File: config.mk
export PLATFORM = asap7
export DESIGN_NAME = smart_led_word_decoder_pwm
export DESIGN_NICKNAME = d
export VERILOG_FILES = /design/src/rtl/smart_led_word_decoder_pwm.sv
export SDC_FILE = /design/constraint.sdc
export NUM_CORES = 1
export LEC_CHECK = 0
export BUFFER_PORTS_ARGS = -buffer_cell BUFx2_ASAP7_75t_R
export CORE_AREA = 1 1 11.5 11.7
export CORNER = TC
export CTS_BUF_LIST = BUFx4_ASAP7_75t_R BUFx8_ASAP7_75t_R
export DETAILED_ROUTE_END_ITERATION = 7
export DIE_AREA = 0 0 12.5 12.7
export HOLD_SLACK_MARGIN = 12.0
export PLACE_DENSITY_LB_ADDON = 0.08
export REMOVE_ABC_BUFFERS = 1
export SYNTH_ARGS = -nofsm -noshare
export SYNTH_HDL_FRONTEND = slang
export SYNTH_SLANG_ARGS = --single-unit
export TNS_END_PERCENT = 5
File: constraint.sdc
# times in ps, capacitances in fF
create_clock -name clk -period 420 [get_ports clk]
set_input_delay 42 -clock clk [delete_from_list [all_inputs] [get_ports clk]]
set_output_delay 42 -clock clk [all_outputs]
set_load 1 [all_outputs]
File: src/rtl/smart_led_word_decoder_pwm.sv
// smart_led_word_decoder_pwm
// Consumes the 32-bit parity-protected shift-in word of the smart-LED node,
// stages three 10-bit colour channels and drives three PWM outputs from one
// shared, prescaled 10-bit period counter. Staged colours move to the active
// duty registers only at a period boundary, so a period never mixes two duties.
//
// Optional feature: define SMART_LED_ERR_COUNT_EN to add the saturating
// parity-error counter output err_count[7:0].

module smart_led_word_decoder_pwm #(
   parameter int unsigned PRESCALE = 4   // clk cycles per PWM count step, 1..255
) (
   input  logic        clk,
   input  logic        rst_n,
   input  logic [31:0] word_in,
   input  logic        word_valid,
   output logic        pwm_r,
   output logic        pwm_g,
   output logic        pwm_b,
   output logic        word_accepted,
   output logic        parity_err,
   output logic        period_start
`ifdef SMART_LED_ERR_COUNT_EN
   ,
   output logic [7:0]  err_count
`endif
);

   // Terminal prescaler value; the period counter steps when it is reached.
   localparam logic [7:0] PRESCALE_MAX = 8'(PRESCALE - 1);

   // Even parity over the whole word: good iff the XOR of all bits is zero.
   function automatic logic parity_ok(input logic [31:0] w);
      return ~(^w);
   endfunction

   // Saturating increment used by the error counter.
   function automatic logic [7:0] sat_inc8(input logic [7:0] v);
      logic [7:0] r;
      if (v == 8'hFF) begin
         r = v;
      end else begin
         r = v + 8'd1;
      end
      return r;
   endfunction

   // ------------------------------------------------------------------
   // State
   // ------------------------------------------------------------------
   logic [7:0] presc_r;
   logic [9:0] cnt_r;
   logic [9:0] stage_red_r, stage_grn_r, stage_blu_r;
   logic [9:0] act_red_r,   act_grn_r,   act_blu_r;
   logic       pwm_red_r,   pwm_grn_r,   pwm_blu_r;
   logic       accepted_r;
   logic       perr_r;

   // ------------------------------------------------------------------
   // Combinational decode
   // ------------------------------------------------------------------
   logic       presc_wrap_s;
   logic       period_hit_s;
   logic       word_good_s;
   logic       accept_s;
   logic       reject_s;
   logic [9:0] eff_red_s, eff_grn_s, eff_blu_s;

   // Prescaler wrap and period boundary decode from the current count state.
   always_comb begin
      presc_wrap_s = (presc_r == PRESCALE_MAX);
      period_hit_s = (cnt_r == 10'd0) && (presc_r == 8'd0);
   end

   // Word classification: accepted needs good parity and the use flag set;
   // any bad-parity word is rejected regardless of the use flag.
   always_comb begin
      word_good_s = parity_ok(word_in);
      if (word_valid) begin
         accept_s = word_good_s & word_in[30];
         reject_s = ~word_good_s;
      end else begin
         accept_s = 1'b0;
         reject_s = 1'b0;
      end
   end

   // Duty the counter is compared against: at a period boundary the active
   // registers are about to take the staged value, so compare against that
   // value directly and the whole new period is rendered with the new duty.
   always_comb begin
      if (period_hit_s) begin
         eff_red_s = stage_red_r;
         eff_grn_s = stage_grn_r;
         eff_blu_s = stage_blu_r;
      end else begin
         eff_red_s = act_red_r;
         eff_grn_s = act_grn_r;
         eff_blu_s = act_blu_r;
      end
   end

   // ------------------------------------------------------------------
   // Sequential logic
   // ------------------------------------------------------------------

   // Prescaler and period counter; the 10-bit counter wraps 1023 -> 0 naturally.
   always_ff @(posedge clk or negedge rst_n) begin
      if (!rst_n) begin
         presc_r <= 8'd0;
         cnt_r   <= 10'd0;
      end else if (presc_wrap_s) begin
         presc_r <= 8'd0;
         cnt_r   <= cnt_r + 10'd1;
      end else begin
         presc_r <= presc_r + 8'd1;
         cnt_r   <= cnt_r;
      end
   end

   // Staging registers: written by every accepted word, last one wins.
   always_ff @(posedge clk or negedge rst_n) begin
      if (!rst_n) begin
         stage_red_r <= 10'd0;
         stage_grn_r <= 10'd0;
         stage_blu_r <= 10'd0;
      end else if (accept_s) begin
         stage_red_r <= word_in[9:0];
         stage_grn_r <= word_in[19:10];
         stage_blu_r <= word_in[29:20];
      end else begin
         stage_red_r <= stage_red_r;
         stage_grn_r <= stage_grn_r;
         stage_blu_r <= stage_blu_r;
      end
   end

   // Active duty load at the period boundary; a word staged in the same
   // cycle is not yet visible here and lands one period later.
   always_ff @(posedge clk or negedge rst_n) begin
      if (!rst_n) begin
         act_red_r <= 10'd0;
         act_grn_r <= 10'd0;
         act_blu_r <= 10'd0;
      end else if (period_hit_s) begin
         act_red_r <= stage_red_r;
         act_grn_r <= stage_grn_r;
         act_blu_r <= stage_blu_r;
      end else begin
         act_red_r <= act_red_r;
         act_grn_r <= act_grn_r;
         act_blu_r <= act_blu_r;
      end
   end

   // Registered PWM compare, one clk behind the counter.
   always_ff @(posedge clk or negedge rst_n) begin
      if (!rst_n) begin
         pwm_red_r <= 1'b0;
         pwm_grn_r <= 1'b0;
         pwm_blu_r <= 1'b0;
      end else begin
         pwm_red_r <= (cnt_r < eff_red_s);
         pwm_grn_r <= (cnt_r < eff_grn_s);
         pwm_blu_r <= (cnt_r < eff_blu_s);
      end
   end

   // Status pulses for the cycle after the word strobe; exclusive by construction.
   always_ff @(posedge clk or negedge rst_n) begin
      if (!rst_n) begin
         accepted_r <= 1'b0;
         perr_r     <= 1'b0;
      end else begin
         accepted_r <= accept_s;
         perr_r     <= reject_s;
      end
   end

`ifdef SMART_LED_ERR_COUNT_EN
   logic [7:0] err_cnt_r;

   // Saturating parity-error count, stepping on the edge that raises parity_err.
   always_ff @(posedge clk or negedge rst_n) begin
      if (!rst_n) begin
         err_cnt_r <= 8'd0;
      end else if (reject_s) begin
         err_cnt_r <= sat_inc8(err_cnt_r);
      end else begin
         err_cnt_r <= err_cnt_r;
      end
   end

   assign err_count = err_cnt_r;
`endif

   // ------------------------------------------------------------------
   // Outputs
   // ------------------------------------------------------------------
   assign pwm_r         = pwm_red_r;
   assign pwm_g         = pwm_grn_r;
   assign pwm_b         = pwm_blu_r;
   assign word_accepted = accepted_r;
   assign parity_err    = perr_r;
   // The boundary is a state decode, so it is high in the very first clk after
   // reset release; gating with rst_n keeps it low while reset is held.
   assign period_start  = period_hit_s & rst_n;

endmodule

# --- Yosys cells after proc, flatten, opt, wreduce, memory -nomap -nowiden ---
# Index checks and enable logic that the tools add are counted.
word_totals:
  regBits: 83
  inputBits: 35
  out_inout_bits: 6
classes:
  n_addsub: 2
  n_lt_le_gt_ge: 3
  eq_ne: 1
  muxes: 6
  n_bitwise: 3
  n_reduce_logical: 4
ops:
  columns: ["operator", "n"]
  rows:
  - ["32-bit XOR reduction", 1]
  - ["10-bit < comparator", 3]
  - ["10-bit two-way mux", 3]
  - ["10-bit by 1-bit adder with 10-bit output, second input constant", 1]
  - ["10-bit zero test", 1]
  - ["8-bit by 1-bit adder with 8-bit output, second input constant", 1]
  - ["8-bit by 2-bit == test with 1-bit output, second input constant", 1]
  - ["8-bit zero test", 1]
  - ["8-bit two-way mux", 1]
  - ["1-bit AND", 2]
  - ["1-bit two-way mux", 2]
  - ["1-bit logical AND", 1]
  - ["1-bit NOT", 1]

# --- Depth between registers and ports, before layout ---
# Gate-level depths: netlist of the first run.
logic_depth:
  depth_word: 4
  mapped_depth: 11

# --- Worst setup path before layout of the first run ---
# OpenSTA, ideal clock, no wires.
synth_timing:
  kind: "reg2reg"
  startpoint: "register cnt_r[9]"
  endpoint: "register pwm_grn_r, in the netlist pwm_g"
  setup_time_ps: 19.6
  arrival_time_ps: 342.7
  required_ps: 400.4
  slack_ps: 57.7
  stages_incl_launch_ff: 10
  n_path_buf: 1
  synth_period_minus_slack_ps: 362.3
  path_cell_list: "DFFASRHQNx1 -> AND4x1 -> AND2x4 -> AND3x1 -> BUFx6f -> AO21x1 -> XNOR2x2 -> OA211x2 -> OAI22x1 -> OA211x2"
synth_via:
  elab_chain_len: 4
synth_lines:
  columns: ["item", "line", "text"]
  rows:
  - ["from (decl)", "52", "logic [9:0] cnt_r;"]
  - ["from (signal assigned)", "114", "cnt_r <= cnt_r + 10'd1;"]
  - ["from (signal assigned)", "117", "cnt_r <= cnt_r;"]
  - ["10-bit zero test", "72", "period_hit_s = (cnt_r == 10'd0) && (presc_r == 8'd0);"]
  - ["1-bit logical AND", "72", null]
  - ["10-bit two-way mux", "92", "if (period_hit_s) begin"]
  - ["10-bit < comparator *", "164", "pwm_grn_r <= (cnt_r < eff_grn_s);"]
  - ["to (signal assigned)", "164", null]
  - ["to (decl)", "55", "logic pwm_red_r, pwm_grn_r, pwm_blu_r;"]
# Every way passes the cells marked *; elsewhere a longest branch is shown, timed or not.
# A chain may end at the register's enable or synchronous reset.

# --- Final worst setup path of the first run ---
layout_timing:
  startpoint: "register presc_r[2]"
  endpoint: "register pwm_grn_r, in the netlist pwm_g"
layout_via:
  elab_chain_len: 4
layout_lines:
  columns: ["item", "line", "text"]
  rows:
  - ["from (decl)", "51", "logic [7:0] presc_r;"]
  - ["from (signal assigned)", "116", "presc_r <= presc_r + 8'd1;"]
  - ["8-bit zero test", "72", null]
  - ["1-bit logical AND", "72", null]
  - ["10-bit two-way mux", "92", null]
  - ["10-bit < comparator", "164", null]
# Every way passes these cells.

==> results_dict.tcl, run 1 <==
set metrics [dict create \
    outcome "finished clean" \
    htree_levels 3 \
    grt_setup_unrepaired "false" \
    cp_data_required_time_ps 479 \
    vdd_drop_max_v 0.00448 \
    fillers 553 \
    p_switching_w 0.000298 \
    final_cell_count_no_fill 662 \
    path_max_fanout 26 \
    routedWlPerCell_um 1.86 \
    syn_area_per_cell_um2 0.162 \
    seqPwrFrac_pct 44.9 \
    internal_power_w 0.000583 \
    synth-seq-area-share_pct 47.4 \
    swShare_pct 33.8 \
    finClkSkew_ps 4.59 \
    numCtsBuffers 9 \
    p_per_area_nw_per_um2 11200 \
    wirelength_um 1230 \
    hpwl_um 884 \
    clkPwrFrac_pct 16.2 \
    dpl_cell_area_um2 74.3 \
    clk_latency_ps 65 \
    synth_top_area_cell "DFFASRHQNx1" \
    ys_async_sr_fraction_pct 100 \
    place_congestion 0.540 \
    drt_iter0_drc 78 \
    numClockSinks 83 \
    cap_violations 0 \
    root_buffer "BUFx4" \
    first_pass_iters 4 \
    start_util_pct 60.4 \
    multiInputGateArea_um2 31.1 \
    path_class "flip-flop to flip-flop" \
    final_area_um2 78.9 \
    die_y_um 12.7 \
    dp_cells 605 \
    core_area_um2 110 \
    post_route_cells_drive_above_1_share_pct 39.4 \
    fin_setup_tns_ps 0 \
    endpoint_kind "flip-flop" \
    cp.arrival_ps 444 \
    num_rows 39 \
    dieArea_um2 159 \
    fmax_mhz 2600 \
    cp-start-kind "flip-flop" \
    p_leak_nw 58.6 \
    synth.area.top_cells "DFFASRHQNx1, XNOR2x2, AO21x1" \
    final.period_utilization_pct 91.7 \
    vias 4236 \
    via_per_inst 6.40 \
    synth_warnings 1 \
    fin_nets 614 \
    clockBufferDepth 2 \
    grt_overflow_total 0 \
    yosys-top-cells-count "DFFASRHQNx1, AO21x1, XNOR2x2" \
    yosysTopAreaCellShare_pct 47.4 \
    grt_max_degree 62 \
    io_buffers 40 \
    grtUsageTotal_pct 9.90 \
    ys.flop_type "DFFASRHQNx1" \
    seqCellArea_um2 31.5 \
    grt_pass1_wl_um 1980 \
    setup_viol 0 \
    ys_types 38 \
    max_slew_margin_pct 43.4 \
    combPwrFrac_pct 38.8 \
    finalMaxSlewViolations 0 \
    fin_crit_ps 385 \
    hold_slack_ps 14.4 \
    syn_inst 409 \
    diodes 0 \
    clk_pin_slew_worst_paths_ps 26 \
    power_w 0.000882 \
    ys_ff_latch 83 \
    syn_to_final_growth_pct 19.0 \
    antenna_left 0 \
    die_w_um 12.5 \
    grt_pass1_vias 4063 \
    drc_errors 0 \
    worstMarginPinSlew_ps 181 \
    synth_most_common_cell "DFFASRHQNx1" \
    syn_area_um2 66.3 \
    hold_viol 0 \
    cts_tree "built" \
    hp-class "input pin to flip-flop" \
    cts_setup_buffers 0 \
    ios 41 \
]
==> worst max-delay path: stages, from the launching register on <==
cell	delay, ps
DFFASRHQNx1	75
AND4x1	32
AND2x4	32
NAND3x2	64
AND2x2	39
AO21x1	21
XNOR2x2	38
OR4x1	32
OA211x2	35
==> final timing paths <==
kind                               from        endpoint  slack [ps]  cells past startpoint
setup / recovery             presc_r[2]           pwm_g          35                      8
hold / removal              word_in[22]  stage_blu_r[2]          14                      3
setup reg to reg             presc_r[2]           pwm_g          35                      8
hold reg to reg            act_red_r[6]    act_red_r[6]          58                      1
max in group asynchronous         rst_n  stage_blu_r[9]         263                      3
min in group asynchronous         rst_n      presc_r[6]          16                      2
==> metal layers <==
metal | wire length [µm] | vias to the layer above | global-route usage (%)
M7 | 0 | - | 0
M6 | 0 | 0 | 0
M5 | 31 | 0 | 2.76
M4 | 102 | 39 | 2.18
M3 | 641 | 217 | 20.2
M2 | 455 | 2357 | 23.5
M1 | - | 1623 | -
==> power by group through the flow <==
| stage | logic (W) | clock network, W | registers, W |
|---|---|---|---|
| after floorplan | 0.000298 | 0 | 0.000391 |
| after global placement | 0.000329 | 0 | 0.000403 |
| after detailed placement | 0.000334 | 0 | 0.000404 |
| after CTS | 0.000341 | 0.000143 | 0.000397 |
| after global routing | 0.000359 | 0.000150 | 0.000401 |
| final | 0.000342 | 0.000143 | 0.000396 |
==> cell families (layout without fill, tap and decap cells) <==
family	count (synthesis)	after routing	synth area share, %
other	1	83	0.0659
xor gates and xnor gates	49	49	11.9
and+or+nand+nor	110	110	15.6
adders and majority gates	10	10	1.98
DFF	83	83	47.4
AOI/OAI and AO/OA	105	105	17.5
buffers and inverters	51	144	5.54
==> cells in the final DEF, fill, tap and decap left out, types with 2 or more instances in the layout <==
cell          n
OA21x2       14
AND2x2       21
BUFx8         2
INVx1        32
OR4x1         4
AOI21x1      22
AND4x1        6
AO22x1        2
MAJx2        10
BUFx3        14
AO221x1       3
BUFx2        81
AND2x4        3
XNOR2x2      37
OA211x2       5
AOI211x1      4
INVx3         2
AND3x1       11
OAI21x1       6
NAND2x1       8
OR3x1        10
NAND3x1       2
BUFx4        10
OA22x2        3
XOR2x2       11
NOR2x1       33
TIEHIx1      83
DFFASRHQNx1  83
AO21x1       39
OAI22x1       3
OR2x2        10
==> repair_timing <==
action                    4_1_cts  5_1_grt
hold buffers                   33        8
hold endpoints to repair       63        8
gates resized for setup         0        0
==> layout make-up <==
cell class                      count  share of cell area, %
Sequential cell                    83                   39.9
Timing Repair Buffer               96                   9.29
Inverter                           32                   1.77
Clock buffer                       12                   1.74
Tie cell                           83                   4.60
Multi-Input combinational cell    274                   39.5
Tap cell                           78                   2.88
Clock inverter                      4                  0.370
==> state kept, by name, summed over array words and instances, names as in the netlist <==
register       cells
stage_grn_r       10
stage_blu_r       10
pwm_r              1
pwm_b              1
pwm_g              1
act_blu_r         10
stage_red_r       10
act_red_r         10
parity_err         1
cnt_r             10
word_accepted      1
act_grn_r         10
presc_r            8
==> per-stage QoR <==
step	setup slack (ps)	utilization, %
after CTS	40.9	71.4
after global routing	25.9	71.9
after detailed placement	46.1	67.7
after floorplan	-86.8	-
after global placement	50.8	67.7
final	35.0	71.9
Note: power is estimated with default switching activity, not from simulation.
==> run 2, diff against run 1 <==
- PLACE_DENSITY: unset -> 0.87
- PLACE_DENSITY_LB_ADDON: 0.08 -> unset
==> run 2 against run 1 <==
Against the previous run:
- utilization fell by 0.16 points
- non-clock buffer count down 7
- flip-flop and latch count is the same
- die area did not move
- first-iteration DRC count grew 71%
- total power up 1.2%
- clock-buffer cell count rose by 3
- critical path type unchanged
==> results_dict.tcl, run 2 (synthesis gave the netlist of run 1 again) <==
set metrics [dict create \
    cp.arrival_ps 420 \
    hold_viol 0 \
    clk_latency_ps 64 \
    drc_errors 0 \
    num_rows 39 \
    worstMarginPinSlew_ps 178 \
    antenna_left 0 \
    via_per_inst 6.65 \
    cp-start-kind "flip-flop" \
    worstReg2RegStart "presc_r[2]" \
    root_buffer "BUFx4" \
    dp_cells 605 \
    diodes 0 \
    finClkSkew_ps 4.31 \
    hold_start "word_valid" \
    io_buffers 40 \
    finalMaxSlewViolations 0 \
    wirelength_um 1180 \
    fin_setup_tns_ps 0 \
    p_leak_nw 58.8 \
    grt_pass1_wl_um 1950 \
    r2r_slack_ps 48 \
    endpoint_kind "flip-flop" \
    fin_crit_ps 372 \
    ios 41 \
    htree_levels 3 \
    start_util_pct 60.4 \
    routedWlPerCell_um 1.80 \
    grtUsageTotal_pct 9.58 \
    fmax_mhz 2690 \
    core_area_um2 110 \
    hold_path_end "parity_err" \
    power_w 0.000892 \
    hp-class "input pin to flip-flop" \
    vdd_drop_max_v 0.00448 \
    vias 4354 \
    grt_max_degree 84 \
    outcome "finished clean" \
    final_cell_mix "DFFASRHQNx1, TIEHIx1, BUFx2" \
    cts_tree "built" \
    path_class "flip-flop to flip-flop" \
    clk_pin_slew_worst_paths_ps 24 \
    path_max_fanout 17 \
    dieArea_um2 159 \
    clockBufferDepth 2 \
    setup_viol 0 \
    drt_iter0_drc 133 \
    numCtsBuffers 9 \
    grt_pass1_vias 4100 \
    grt_overflow_total 0 \
    first_pass_iters 4 \
    r2r_end "pwm_g" \
    post_route_cells_drive_above_1_share_pct 38.6 \
    grt_setup_unrepaired "false" \
    die_w_um 12.5 \
    final.period_utilization_pct 88.6 \
    cp_data_required_time_ps 467 \
    syn_to_final_growth_pct 18.7 \
    max_slew_margin_pct 44.2 \
    die_y_um 12.7 \
    hold_depth 4 \
    place_congestion 0.564 \
    final_cell_count_no_fill 655 \
    hpwl_um 857 \
    fin_nets 607 \
    hold_slack_ps 15.1 \
    numClockSinks 83 \
    p_per_area_nw_per_um2 11300 \
    reg2regPathDepth 9 \
    cap_violations 0 \
]
## run 2: changes by cell type in the layout (fill, tap and decap cells not counted), sizes merged
| cell | change |
|---|---|
| BUF | -4 |
| INV | -3 |
## run 2: worst max-delay path by stage
stage / start / endpoint
finish: presc_r[2] / pwm_g
global route: presc_r[2] / pwm_r
CTS: cnt_r[3] / pwm_g
detailed placement: presc_r[2] / pwm_r
global placement: word_in[7] / stage_red_r[5]
floorplan: word_in[23] / stage_blu_r[0]
## run 2: through the flow
step                      utilization, %  cell area, µm²  setup slack [ps]
after floorplan                        -            67.6             -86.8
after global placement              67.8            74.4              59.9
after detailed placement            67.8            74.4              55.9
after CTS                           71.5            78.5              53.7
after global routing                71.7            78.7              36.9
final                               71.7            78.7              47.9
## run 2: timing repair
| action | in CTS | in global routing |
|---|---|---|
| endpoints found under the hold margin | 31 | 5 |
| hold buffers | 31 | 3 |
| gates resized for setup | 0 | 0 |
| setup buffers | 0 | 0 |
## run 2: final cells by class
type / count / area (µm²)
inverter: 32 / 1.40
timing repair buffer: 89 / 6.94
tap: 78 / 2.27
fill: 523 / 31.0
clock buffer: 15 / 1.82
multi-input combinational: 274 / 31.1
clock inverter: 1 / 0.0583
sequential: 83 / 31.5
tie: 83 / 3.63
## run 2: layer usage
metal	global-route usage (%)	vias to the layer above	wire length, µm
M1	-	1609	-
M2	21.6	2427	403
M3	19.8	278	623
M4	2.54	40	110
M5	3.17	0	41
M6	0	0	0
M7	0	-	0
## run 2: worst max-delay path, cell delays in order (launching register included)
cell         delay [ps]
DFFASRHQNx1          72
AND4x1               43
AND2x4               37
NAND3x2              27
BUFx6f               33
AO21x1               31
MAJx2                32
MAJx2                29
OAI22x1              13
OA211x2              28
## run 2: power by group
part | leakage, nW | internal (W) | total (W) | switching (W)
clock | 2.32 | 0.0000791 | 0.000154 | 0.0000747
combinational | 41.7 | 0.000184 | 0.000344 | 0.000159
sequential | 14.8 | 0.000336 | 0.000395 | 0.0000586
total | 58.8 | 0.000600 | 0.000892 | 0.000293
==> run 3, diff against run 2 <==
- CORE_AREA: 1 1 11.5 11.7 -> 1 1 11.7 11.9
- CTS_BUF_LIST: BUFx4_ASAP7_75t_R BUFx8_ASAP7_75t_R -> unset
- DIE_AREA: 0 0 12.5 12.7 -> 0 0 12.7 12.9
- PLACE_DENSITY: 0.87 -> 0.85
- SLEW_MARGIN: unset -> 40
==> run 3 against run 2 <==
Against the previous run:
- maximum frequency fell by 2.0%
- non-clock buffer count is 15 higher
- routed wire length is 5.6% higher
- utilization shrank 2.0 points
- hold slack got worse by 0.065 ps
- final cell count up 2.6%
- setup slack worse by 7.6 ps
- combinational power hardly changed
- register-to-register slack lost 8 ps
==> results_dict.tcl, run 3 (synthesis gave the netlist of run 1 again) <==
set metrics [dict create \
    crit_buf_inv 0 \
    final_common_cell "BUFx2" \
    finClkSkew_ps 4.23 \
    final_cell_mix "BUFx2, DFFASRHQNx1, TIEHIx1" \
    path_max_fanout 25 \
    critical_path.top_delay_family "simple AND/OR/NAND/NOR gates" \
    fmax_mhz 2630 \
    combPwrFrac_pct 39.2 \
    grt_overflow_total 0 \
    fin_nets 622 \
    max_slew_margin_pct 61.3 \
    p_switching_w 0.000298 \
    hold_slack_ps 15.1 \
    outcome "finished clean" \
    drc_errors 0 \
    endpoint_kind "flip-flop" \
    post_route_cells_drive_above_1_share_pct 40.2 \
    grt_max_degree 57 \
    worst_slack_ps 40.3 \
    slowest_delay_ps 72 \
    drt_iter0_drc 133 \
    vdd_drop_max_v 0.00394 \
    clkPwrFrac_pct 16.2 \
    crit_path_top_delay_cell "DFFASRHQNx1" \
    hpwl_um 862 \
    numCtsBuffers 9 \
    diodes 0 \
    internal_power_w 0.000588 \
    busiest_layer "M2" \
    path_class "flip-flop to flip-flop" \
    cp.arrival_ps 440 \
    dieArea_um2 164 \
    root_buffer "BUFx4" \
    pre_cts_ws_ps 49.2 \
    antenna_left 0 \
    clk_pin_slew_worst_paths_ps 26 \
    start_util_pct 57.7 \
    dpl_cell_area_um2 74.3 \
    path_cells "AND4x1 > AND2x4 > NAND3x2 > NAND2x1 > OA21x2 > XNOR2x2 > OR4x1 > OA211x2" \
    numClockSinks 83 \
    grtUsagem4_pct 1.88 \
    post-route-util_pct 69.7 \
    cp-start-kind "flip-flop" \
    vias 4453 \
    reg2regPathDepth 8 \
    final_area_um2 80.1 \
    final.period_utilization_pct 90.4 \
    use_m3_pct 20.0 \
    grtUsageTotal_pct 9.53 \
    clockBufferDepth 2 \
    core_area_um2 115 \
    cts_tree "built" \
    syn_to_final_growth_pct 20.7 \
    setup_viol 0 \
    worstMarginPinSlew_ps 124 \
    via_per_inst 6.63 \
    grt_setup_unrepaired "false" \
    p_leak_nw 60.1 \
    cts_setup_buffers 0 \
    p_per_area_nw_per_um2 11100 \
    m2_usage_pct 20.8 \
    fillers 535 \
    routedWlPerCell_um 1.85 \
    cp_data_required_time_ps 480 \
    die_w_um 12.7 \
    place_congestion 0.556 \
    wirelength_um 1240 \
    hold_viol 0 \
    swShare_pct 33.7 \
    hold_depth 3 \
    seqPwrFrac_pct 44.6 \
    num_rows 40 \
    htree_levels 3 \
    grt_pass1_wl_um 2010 \
    hp-class "input pin to flip-flop" \
    first_pass_iters 4 \
    die_y_um 12.9 \
    fin_crit_ps 380 \
    cap_violations 0 \
    clk_latency_ps 64 \
    fin_setup_tns_ps 0 \
    ios 41 \
    grt_pass1_vias 4195 \
    cp.depth 8 \
    io_buffers 40 \
    finalMaxSlewViolations 0 \
]
[run 3: changes by cell type in the layout (fill, tap and decap cells not counted), sizes merged]
cell,before,now
INV,33,35
BUF,104,117
[run 3: worst paths after layout]
path | from | end | slack, ps
setup / recovery | presc_r[2] | pwm_g | 40
hold / removal | word_in[17] | stage_grn_r[7] | 15
setup reg to reg | presc_r[2] | pwm_g | 40
hold reg to reg | act_red_r[6] | act_red_r[6] | 58
max in group asynchronous | rst_n | stage_grn_r[2] | 255
min in group asynchronous | rst_n | stage_red_r[3] | 26
[run 3: worst reg2reg max path: cells and delay by family (launching register included)]
| family | cells | stage delay [ps] |
|---|---|---|
| AO/OA/AOI/OAI | 2 | 66 |
| XOR/XNOR | 1 | 38 |
| flip-flops | 1 | 72 |
| AND/OR/NAND/NOR | 5 | 199 |
[run 3: through the flow]
| stage | cells | power (W) |
|---|---|---|
| after floorplan | 472 | 0.000689 |
| after global placement | 607 | 0.000732 |
| after detailed placement | 607 | 0.000736 |
| after CTS | 659 | 0.000881 |
| after global routing | 672 | 0.000913 |
| final | 672 | 0.000886 |
[run 3: area by class of cell]
type	count	area, µm²	share of cell area, %
clock inverters	3	0.248	0.310
clock buffers	13	1.44	1.80
well taps	80	2.33	2.91
repair buffers	104	8.41	10.5
tie cells	83	3.63	4.53
flip-flops and latches	83	31.5	39.3
inverters	32	1.40	1.75
multi-input cells	274	31.1	38.9
[run 3: per-layer routing]
| metal | vias up | routed length, µm |
|---|---|---|
| M7 | - | 0 |
| M5 | 0 | 50 |
| M6 | 0 | 0 |
| M2 | 2482 | 412 |
| M4 | 52 | 114 |
| M3 | 278 | 666 |
| M1 | 1641 | - |
[run 3: power groups by stage]
stage	combinational, W	sequential [W]	clock, W
after floorplan	0.000298	0.000391	0
after global routing	0.000362	0.000400	0.000152
final	0.000347	0.000395	0.000144
after CTS	0.000341	0.000395	0.000145
after detailed placement	0.000334	0.000402	0
after global placement	0.000330	0.000402	0
[run 3: repair_timing]
action	4_1_cts	5_1_grt
gates resized for setup	0	0
hold buffers	36	11
endpoints found under the hold margin	58	11
